### src/rtl/vram_pkg.sv
// Shared types and constants for the VRAM port arbiter and its helpers.
package vram_pkg;

    localparam int VRAM_ADDR_W = 16;
    localparam int VRAM_DATA_W = 16;

    // Data returned alongside dr_err when a read is abandoned.
    localparam logic [15:0] VRAM_RD_ERR_DATA = 16'h0000;

    typedef enum logic [1:0] {
        ST_IDLE     = 2'd0,
        ST_WR       = 2'd1,
        ST_RD_ISSUE = 2'd2,
        ST_RD_WAIT  = 2'd3
    } vram_arb_state_t;

endpackage

### src/rtl/cycle_timer.sv
// Loadable down-counter; done_o is high while the count rests at zero.
module cycle_timer #(
    parameter int W    = 8,
    parameter int INIT = 0
) (
    input  logic         clk,
    input  logic         reset,
    input  logic         load_i,
    input  logic [W-1:0] load_val_i,
    input  logic         en_i,
    output logic         done_o
);

    logic [W-1:0] count_q;
    logic [W-1:0] count_d;

    always_comb begin
        count_d = count_q;
        if (load_i) begin
            count_d = load_val_i;
        end else if (en_i && (count_q != '0)) begin
            count_d = count_q - W'(1);
        end
    end

    always_ff @(posedge clk) begin
        if (reset) begin
            count_q <= W'(INIT);
        end else begin
            count_q <= count_d;
        end
    end

    assign done_o = (count_q == '0);

endmodule

### src/rtl/vram_arbiter.sv
// Shares the SDRAM FIFO port between the board writer and the display fetcher:
// reads lead during active video, writes lead during vertical sync.
module vram_arbiter
    import vram_pkg::*;
#(
    parameter int ADDR_W       = VRAM_ADDR_W,
    parameter int DATA_W       = VRAM_DATA_W,
    parameter int STARVE_LIMIT = 64,
    parameter int RD_TIMEOUT   = 255
) (
    input  logic              clk,
    input  logic              reset,
    input  logic              vs,
    input  logic              gw_req,
    input  logic [ADDR_W-1:0] gw_addr,
    input  logic [DATA_W-1:0] gw_data,
    output logic              gw_ack,
    input  logic              dr_req,
    input  logic [ADDR_W-1:0] dr_addr,
    output logic              dr_ack,
    output logic              dr_valid,
    output logic [DATA_W-1:0] dr_data,
    output logic              dr_err,
    output logic              write,
    output logic [ADDR_W-1:0] writeaddr,
    output logic [DATA_W-1:0] writedata,
    input  logic              wr_full,
    output logic              read,
    output logic [ADDR_W-1:0] readaddr,
    input  logic [DATA_W-1:0] readdata,
    input  logic              rd_empty,
    output logic [3:0]        err_cnt
);

    localparam int STARVE_W = $clog2(STARVE_LIMIT + 1);
    localparam int RDTO_W   = $clog2(RD_TIMEOUT + 1);

    function automatic logic [3:0] sat_inc4(input logic [3:0] v);
        return (v == 4'hF) ? v : v + 4'd1;
    endfunction

    vram_arb_state_t state_q;
    logic            vs_q;
    logic            wr_elig, rd_elig;
    logic            grant_wr, grant_rd;
    logic            lo_elig, lo_grant;
    logic            vs_toggle;
    logic            starve, rd_done;

    always_comb begin
        wr_elig  = gw_req && !wr_full;
        rd_elig  = dr_req;
        grant_wr = 1'b0;
        grant_rd = 1'b0;
        if (state_q == ST_IDLE) begin
            if (wr_elig && rd_elig) begin
                // vs picks the favoured side; a raised starve flag flips it.
                grant_wr = vs ^ starve;
                grant_rd = !(vs ^ starve);
            end else begin
                grant_wr = wr_elig;
                grant_rd = rd_elig;
            end
        end
        lo_elig   = vs ? rd_elig  : wr_elig;
        lo_grant  = vs ? grant_rd : grant_wr;
        vs_toggle = (vs != vs_q);
    end

    // Starve count runs down from STARVE_LIMIT on every denied low-priority cycle.
    cycle_timer #(.W(STARVE_W), .INIT(STARVE_LIMIT)) u_starve (
        .clk        (clk),
        .reset      (reset),
        .load_i     (vs_toggle || lo_grant),
        .load_val_i (STARVE_W'(STARVE_LIMIT)),
        .en_i       (lo_elig && !lo_grant),
        .done_o     (starve)
    );

    // Loaded during RD_ISSUE so it reaches zero on the last allowed RD_WAIT cycle.
    cycle_timer #(.W(RDTO_W), .INIT(RD_TIMEOUT - 1)) u_rd_timeout (
        .clk        (clk),
        .reset      (reset),
        .load_i     (state_q == ST_RD_ISSUE),
        .load_val_i (RDTO_W'(RD_TIMEOUT - 1)),
        .en_i       (state_q == ST_RD_WAIT),
        .done_o     (rd_done)
    );

    always_ff @(posedge clk) begin
        if (reset) begin
            state_q   <= ST_IDLE;
            vs_q      <= 1'b0;
            gw_ack    <= 1'b0;
            dr_ack    <= 1'b0;
            dr_valid  <= 1'b0;
            dr_data   <= '0;
            dr_err    <= 1'b0;
            write     <= 1'b0;
            writeaddr <= '0;
            writedata <= '0;
            read      <= 1'b0;
            readaddr  <= '0;
            err_cnt   <= 4'd0;
        end else begin
            vs_q     <= vs;
            write    <= 1'b0;
            gw_ack   <= 1'b0;
            read     <= 1'b0;
            dr_ack   <= 1'b0;
            dr_valid <= 1'b0;
            dr_err   <= 1'b0;
            case (state_q)
                ST_IDLE: begin
                    if (grant_wr) begin
                        state_q   <= ST_WR;
                        write     <= 1'b1;
                        gw_ack    <= 1'b1;
                        writeaddr <= gw_addr;
                        writedata <= gw_data;
                    end else if (grant_rd) begin
                        state_q  <= ST_RD_ISSUE;
                        read     <= 1'b1;
                        dr_ack   <= 1'b1;
                        readaddr <= dr_addr;
                    end
                end
                ST_WR:       state_q <= ST_IDLE;
                ST_RD_ISSUE: state_q <= ST_RD_WAIT;
                ST_RD_WAIT: begin
                    if (!rd_empty) begin
                        state_q  <= ST_IDLE;
                        dr_valid <= 1'b1;
                        dr_data  <= readdata;
                    end else if (rd_done) begin
                        state_q  <= ST_IDLE;
                        dr_valid <= 1'b1;
                        dr_err   <= 1'b1;
                        dr_data  <= DATA_W'(VRAM_RD_ERR_DATA);
                        err_cnt  <= sat_inc4(err_cnt);
                    end
                end
                default:     state_q <= ST_IDLE;
            endcase
        end
    end

endmodule

### config.mk
export PLATFORM = ihp-sg13g2
export DESIGN_NAME = vram_arbiter
export DESIGN_NICKNAME = d
export VERILOG_FILES = /design/src/rtl/vram_pkg.sv /design/src/rtl/cycle_timer.sv /design/src/rtl/vram_arbiter.sv
export SDC_FILE = /design/constraint.sdc
export NUM_CORES = 1
export LEC_CHECK = 0
export ABC_CLOCK_PERIOD_IN_PS = 1700
export BUFFER_PORTS_ARGS = -buffer_cell sg13g2_buf_2
export CAP_MARGIN = 20
export CORE_MARGIN = 20
export CORE_UTILIZATION = 53
export DETAILED_ROUTE_END_ITERATION = 8
export GPL_ROUTABILITY_DRIVEN = 1
export PLACE_DENSITY = 0.92
export SYNTH_ARGS = -nofsm -noshare
export SYNTH_HDL_FRONTEND = slang
export SYNTH_HIERARCHICAL = 1
export SYNTH_SLANG_ARGS = --single-unit
export TNS_END_PERCENT = 20
### constraint.sdc
create_clock -name clk -period 1.7 [get_ports clk]
set_input_delay 0.255 -clock clk [delete_from_list [all_inputs] [get_ports clk]]
set_output_delay 0.255 -clock clk [all_outputs]
set_load 0.01 [all_outputs]
==> results.py, run 1 <==
metrics = {
    "power": {
        "power_density_mw_per_mm2": 445,
        "ir_drop_mv": 7.78,
        "leakagePower_nw": 332,
    },
    "detailed_routing": {
        "viasPerCell": 5.24,
        "wire_per_inst_um": 24.0,
        "vias": 3801,
        "wirelength_mm": 17.4,
        "final_antenna_net_count": 0,
        "dr.pass1.iters": 5,
        "wl_metal2_mm": 10.4,
        "wl_metal3_mm": 6.45,
        "dr_wl_metal4_um": 545,
        "drt_drc_violations_left": 0,
        "drt_iter0_drc": 186,
    },
    "cells_and_area": {
        "antennaDiodeCount": 0,
        "final_nets": 792,
        "area_growth_pct": 31.5,
        "layout-drive-gt1-share_pct": 26.3,
        "finalNonFillerCells": 725,
        "design_area_sq_mm": 0.0107,
    },
    "synth": {
        "synth_mux_area_share_pct": 11.5,
        "synth_comb_area_leader": "simple AND/OR/NAND/NOR gates",
        "synthSimpleGateAreaFrac_pct": 22.7,
        "synth_warnings": 5,
        "ys_ff_latch": 90,
        "ys_seq_area_share_pct": 54.2,
        "synth_xor_area_share_pct": 0.179,
        "ys_types": 37,
        "synthFlopType": "dfrbpq_1",
        "synth.cell_area_sq_mm": 0.00813,
        "synth_compound_area_share_pct": 6.80,
        "syn_area_per_cell_sq_um": 18.6,
        "synth_cells": 438,
    },
    "sta": {
        "fin_setup_tns_ns": 0,
        "drv_fanout": 1,
        "holdWs_ns": 0.114,
        "fin_crit_sh_pct": 95.9,
        "relSlewSlack_pct": 91.2,
        "finalWorstSetupSlack_ns": 0.0694,
        "slew_viol_final": 0,
        "period_minus_slack_ns": 1.63,
        "finClkSkew_ns": 0.0107,
        "final-hold-violation-count": 0,
        "fmax_mhz": 613,
        "finalSetupViolCount": 0,
        "max_slew.worst_pin.slew_ns": 0.221,
    },
    "critical_path": {
        "worst_setup_path_end_kind": "register",
        "path_buf_inv": 2,
        "crit_slowest_cell": "dfrbpq_1",
        "startpoint_type": "register",
        "crit_family": "compound AO/OA/AOI/OAI gates",
        "critPathMaxFanout": 6,
        "critPathRequiredTime_ns": 1.87,
        "max_stage_delay_ns": 0.21,
        "worst-setup-path-type": "register to register",
        "worstPathCellList": "nor4_2, nand2_2, inv_1, xnor2_1, a21o_2, o21ai_1, mux2_2, buf_2, a21o_1, a221oi_1",
        "arrival_ns": 1.80,
    },
    "floorplanning": {
        "rows": 32,
        "core-area_sq_mm": 0.0149,
        "die_h_um": 164,
        "die-area_sq_mm": 0.0268,
        "n_tap_cell": 0,
        "fp.dieW_um": 164,
        "start_util_pct": 54.5,
        "pin_count": 145,
    },
    "global_route": {
        "grt_pass1_wl_mm": 26.2,
        "overflow": 0,
        "antenna_found_initial": 0,
        "first_global_vias": 3804,
        "grt_usage_pct": 8.74,
        "grt_max_degree": 17,
    },
    "placement": {
        "placedCellCount": 696,
        "gp_congestion": 0.547,
        "dpl-instance-area_sq_mm": 0.0102,
        "hpwlAfterDp_mm": 14.2,
        "place_ws_ns": -0.0424,
        "port_buffers": 144,
    },
    "run_status": {
        "status": "finished, violations left",
        "failed_checks": "max-fanout violations",
    },
    "clock_tree": {
        "path_clk_slew_ns": 0.04,
        "cts_inserted_buffers": 17,
        "tritoncts": "done",
        "htree_levels": 4,
        "ctsRootBufferMaster": "buf_4",
        "cts_buffer_depth": 2,
        "clock_sinks": 90,
        "clock_latency_ns": 0.33,
    },
    "worst_hold_path": {
        "worstHoldPathType": "input pin to register",
    },
    "flow_run": {
        "maxCapViolCount": 0,
    },
}
-- flip-flops by register name, summed over array words and instances (netlist names) --
name	count
state_q	2
writeaddr	16
dr_valid	1
readaddr	16
u_starve/count_q	7
vs_q	1
dr_data	16
err_cnt	4
writedata	16
read	1
u_rd_timeout/count_q	8
dr_err	1
write	1
-- tightest hold or removal path, cell delays in order --
cell	delay, ns
buf_2	0.06
a22oi_1	0.07
nor2_1	0.03
-- what timing repair did --
action                                  in CTS  in global routing
gates resized for setup                      1                  2
hold buffers                                 0                  0
setup buffers                                0                  6
endpoints found under the setup margin       2                  9
pin swaps                                    1                  2
-- Yosys cell counts, types with 3 or more instances --
master    instances  area share (%)
a21o_1            3            0.47
nand2_1          14             1.2
dfrbpq_1         90              54
a22oi_1          16             2.1
or2_1             3            0.33
nor2_1           27             2.4
mux2_1           44             9.8
a221oi_1          6             1.1
nor2_2            3            0.40
nor3_1           11             1.2
o21ai_1          14             1.6
a21oi_1          14             1.6
nor4_2            3            0.80
inv_1            14            0.94
tiehi             3            0.27
buf_8             4             1.2
nand3b_1          4            0.62
nor2b_1         108              12
nand4_1           3            0.40
buf_1            20             1.8
and2_1            3            0.33
mux2_2            7             1.7
nand2b_1          3            0.33
-- power breakdown --
group          internal [mW]  total, mW  switching (mW)
logic                  0.253      0.480           0.227
clock network          0.720       1.25           0.533
registers               2.98       3.03          0.0492
total                   3.95       4.76           0.809
-- through the flow --
step	util [%]	power (mW)
global placement	68.5	3.50
detailed placement	68.5	3.52
global route	71.7	4.91
CTS	71.3	4.77
finish	71.7	4.76
floorplan	-	3.35
-- cells by family after synthesis --
| family | Yosys count |
|---|---|
| xor+xnor | 1 |
| mux | 51 |
| buf+inv | 40 |
| simple gates | 199 |
| compound gates | 53 |
| flops | 90 |
| other cells | 4 |
-- layer usage --
metal	track usage (%)	share of wire, %	vias to the layer above
Metal5	0	0	-
Metal4	0	3.1	0
Metal3	11.7	37	91
Metal2	24.9	60	1701
Metal1	-	-	2009
-- placed cells by master (no fill, tap or decap), types with 4 or more instances in the layout --
cell	count
nor2b_1	108
buf_8	17
tielo	7
a21oi_1	14
nor2_2	4
dfrbpq_1	90
mux2_1	44
buf_2	150
mux2_2	7
a221oi_1	6
inv_1	20
a22oi_1	16
nor2_1	26
nor3_1	11
buf_1	37
o21ai_1	14
tiehi	98
nand3b_1	4
nand2_1	14
-- final timing paths --
path | cells past startpoint | from | slack (ns) | end
max | 10 | u_starve/count_q[3]$_SDFFE_PP0P_ | 0.07 | u_starve/count_q[2]$_SDFFE_PP0P_
min | 3 | readdata[8] | 0.11 | dr_data[8]$_SDFFE_PP0P_
max reg2reg | 10 | u_starve/count_q[3]$_SDFFE_PP0P_ | 0.07 | u_starve/count_q[2]$_SDFFE_PP0P_
min reg2reg | 2 | dr_data[8]$_SDFFE_PP0P_ | 0.30 | dr_data[8]$_SDFFE_PP0P_
-- area by class of cell --
cell class / count / area (sq um)
multi-input combinational: 304 / 3360
clock buffer: 17 / 392
fill: 679 / 4230
timing repair buffer: 188 / 1650
clock inverter: 6 / 32.7
inverter: 15 / 83.5
tie: 105 / 762
sequential: 90 / 4410
No activity file was read; power rests on OpenSTA's default activity.
==> run 2, diff against run 1 <==
Settings changed: RECOVER_POWER set to 50.
==> run 2 against run 1 <==
  * The run still ends with max-fanout violations unresolved
  * Sequential cell count did not move
  * Critical path depth unchanged
  * Die area stayed put
  * Wire length down 0.45%
  * Sequential power about the same
  * Non-clock buffer count unchanged
  * Via count shrank 0.79%
  * Largest power group unchanged
==> results.py, run 2 (synthesized netlist as in run 1, its figures left out) <==
metrics = {
    "sta": {
        "finalWorstSetupSlack_ns": 0.0716,
        "fin_crit_sh_pct": 95.8,
        "max_slew.worst_pin.slew_ns": 0.226,
        "period_minus_slack_ns": 1.63,
        "finalSetupViolCount": 0,
        "slew_viol_final": 0,
        "relSlewSlack_pct": 91.0,
        "final-hold-violation-count": 0,
        "fmax_mhz": 614,
        "drv_fanout": 1,
        "finClkSkew_ns": 0.00523,
    },
    "detailed_routing": {
        "wl_metal2_mm": 10.4,
        "vias": 3771,
        "drt_iter0_drc": 246,
        "wl_metal3_mm": 6.45,
        "final_antenna_net_count": 0,
        "wire_per_inst_um": 23.9,
        "viasPerCell": 5.20,
        "drt_drc_violations_left": 0,
        "dr.pass1.iters": 4,
        "dr_wl_metal4_um": 462,
        "wirelength_mm": 17.4,
        "highest_layer": "Metal4",
    },
    "floorplanning": {
        "core-area_sq_mm": 0.0149,
        "start_util_pct": 54.5,
        "die_h_um": 164,
        "fp.dieW_um": 164,
        "pin_count": 145,
        "n_tap_cell": 0,
        "rows": 32,
        "die-area_sq_mm": 0.0268,
    },
    "global_route": {
        "antenna_found_initial": 0,
        "grt_usage_pct": 8.74,
        "overflow": 0,
        "grt_pass1_wl_mm": 26.2,
        "first_global_vias": 3804,
        "grt_max_degree": 17,
    },
    "critical_path": {
        "critPathMaxFanout": 6,
        "rr_startpoint": "u_starve/count_q[3]$_SDFFE_PP0P_",
        "startpoint_type": "register",
        "reg2reg_to": "u_starve/count_q[2]$_SDFFE_PP0P_",
        "worst-setup-path-type": "register to register",
        "critPathRequiredTime_ns": 1.87,
        "rr_worst_depth": 10,
        "r2r_setup_slack_ns": 0.07,
        "arrival_ns": 1.80,
        "worst_setup_path_end_kind": "register",
    },
    "cells_and_area": {
        "final_nets": 792,
        "final_core_util_pct": 70.7,
        "area_growth_pct": 29.8,
        "final_common_cell": "buf_1",
        "layout-drive-gt1-share_pct": 15.9,
        "layout.cells.most_common_list": "112 x buf_1, 108 x nor2b_1, 98 x tiehi, 90 x dfrbpq_1, 75 x buf_2",
        "antennaDiodeCount": 0,
        "fill_cells": 725,
    },
    "power": {
        "ir_drop_mv": 7.82,
        "leakagePower_nw": 328,
        "power_density_mw_per_mm2": 450,
    },
    "clock_tree": {
        "clock_latency_ns": 0.33,
        "ctsRootBufferMaster": "buf_4",
        "htree_levels": 4,
        "tritoncts": "done",
        "path_clk_slew_ns": 0.04,
        "clock_sinks": 90,
        "cts_inserted_buffers": 17,
        "cts_buffer_depth": 2,
    },
    "placement": {
        "hpwlAfterDp_mm": 14.2,
        "port_buffers": 144,
        "gp_congestion": 0.547,
        "place_ws_ns": -0.0424,
    },
    "flow_run": {
        "maxCapViolCount": 0,
    },
    "run_status": {
        "failed_checks": "max-fanout violations",
        "status": "finished, violations left",
    },
    "worst_hold_path": {
        "hp-start": "readdata[8]",
        "worstHoldPathCells": 3,
        "min_delay_worst_endpoint": "dr_data[8]$_SDFFE_PP0P_",
        "worstHoldPathType": "input pin to register",
    },
}
## run 2: changes by cell type in the layout (fill, tap and decap cells not counted)
cell	change
buf_2	-75
nor2_2	-1
nor2_1	+1
buf_1	+75
## run 2: layout make-up
| type | instances | area [sq um] | area share (%) |
|---|---|---|---|
| clock buffer | 17 | 392 | 3.71 |
| clock inverter | 6 | 32.7 | 0.309 |
| inverter | 15 | 83.5 | 0.791 |
| multi-input combinational | 304 | 3360 | 31.8 |
| sequential | 90 | 4410 | 41.8 |
| tie | 105 | 762 | 7.22 |
| timing repair buffer | 188 | 1520 | 14.4 |
## run 2: timing repair
item                       4_1_cts  5_1_grt
setup endpoints to repair        2        9
hold endpoints to repair         0        0
pin swaps                        1        2
setup buffers                    0        6
hold buffers                     0        0
resized for setup                1        2
## run 2: critical path, cell delays in order, from the launching register on
cell,delay [ns]
dfrbpq_1,0.21
nor4_2,0.20
nand2_2,0.12
inv_1,0.07
xnor2_1,0.12
a21o_2,0.16
o21ai_1,0.07
mux2_2,0.19
buf_2,0.12
a21o_1,0.12
a221oi_1,0.11
## run 2: power breakdown
| group | switching, mW | internal [mW] |
|---|---|---|
| clock network | 0.534 | 0.720 |
| registers | 0.0478 | 2.98 |
| logic | 0.226 | 0.240 |
| total | 0.808 | 3.94 |
## run 2: worst max-delay path by stage
stage	start	to	depth (start not counted)
final	u_starve/count_q[3]$_SDFFE_PP0P_	u_starve/count_q[2]$_SDFFE_PP0P_	10
after global routing	u_starve/count_q[3]$_SDFFE_PP0P_	u_starve/count_q[2]$_SDFFE_PP0P_	10
after CTS	u_starve/count_q[3]$_SDFFE_PP0P_	u_starve/count_q[2]$_SDFFE_PP0P_	10
after detailed placement	u_starve/count_q[2]$_SDFFE_PP0P_	u_starve/count_q[5]$_SDFFE_PP0P_	11
after global placement	u_starve/count_q[2]$_SDFFE_PP0P_	u_starve/count_q[5]$_SDFFE_PP0P_	11
after floorplan	u_starve/count_q[2]$_SDFFE_PP0P_	u_starve/count_q[5]$_SDFFE_PP0P_	11
## run 2: stage by stage
step	std cells	setup TNS (ns)	hold WS [ns]	power (mW)	area (sq um)
6_report	725	0	0.116	4.75	10600
2_1_floorplan	539	0	0.282	3.35	8860
3_5_place_dp	696	-0.0495	0.296	3.52	10200
3_3_place_gp	696	0	0.291	3.50	10200
4_1_cts	719	0	0.100	4.77	10600
5_1_grt	725	-0.0234	0.0754	4.90	10600
## run 2: layer usage
metal	track usage, %	vias up
Metal3	11.7	76
Metal1	-	2006
Metal2	24.9	1689
Metal4	0	0
Metal5	0	-
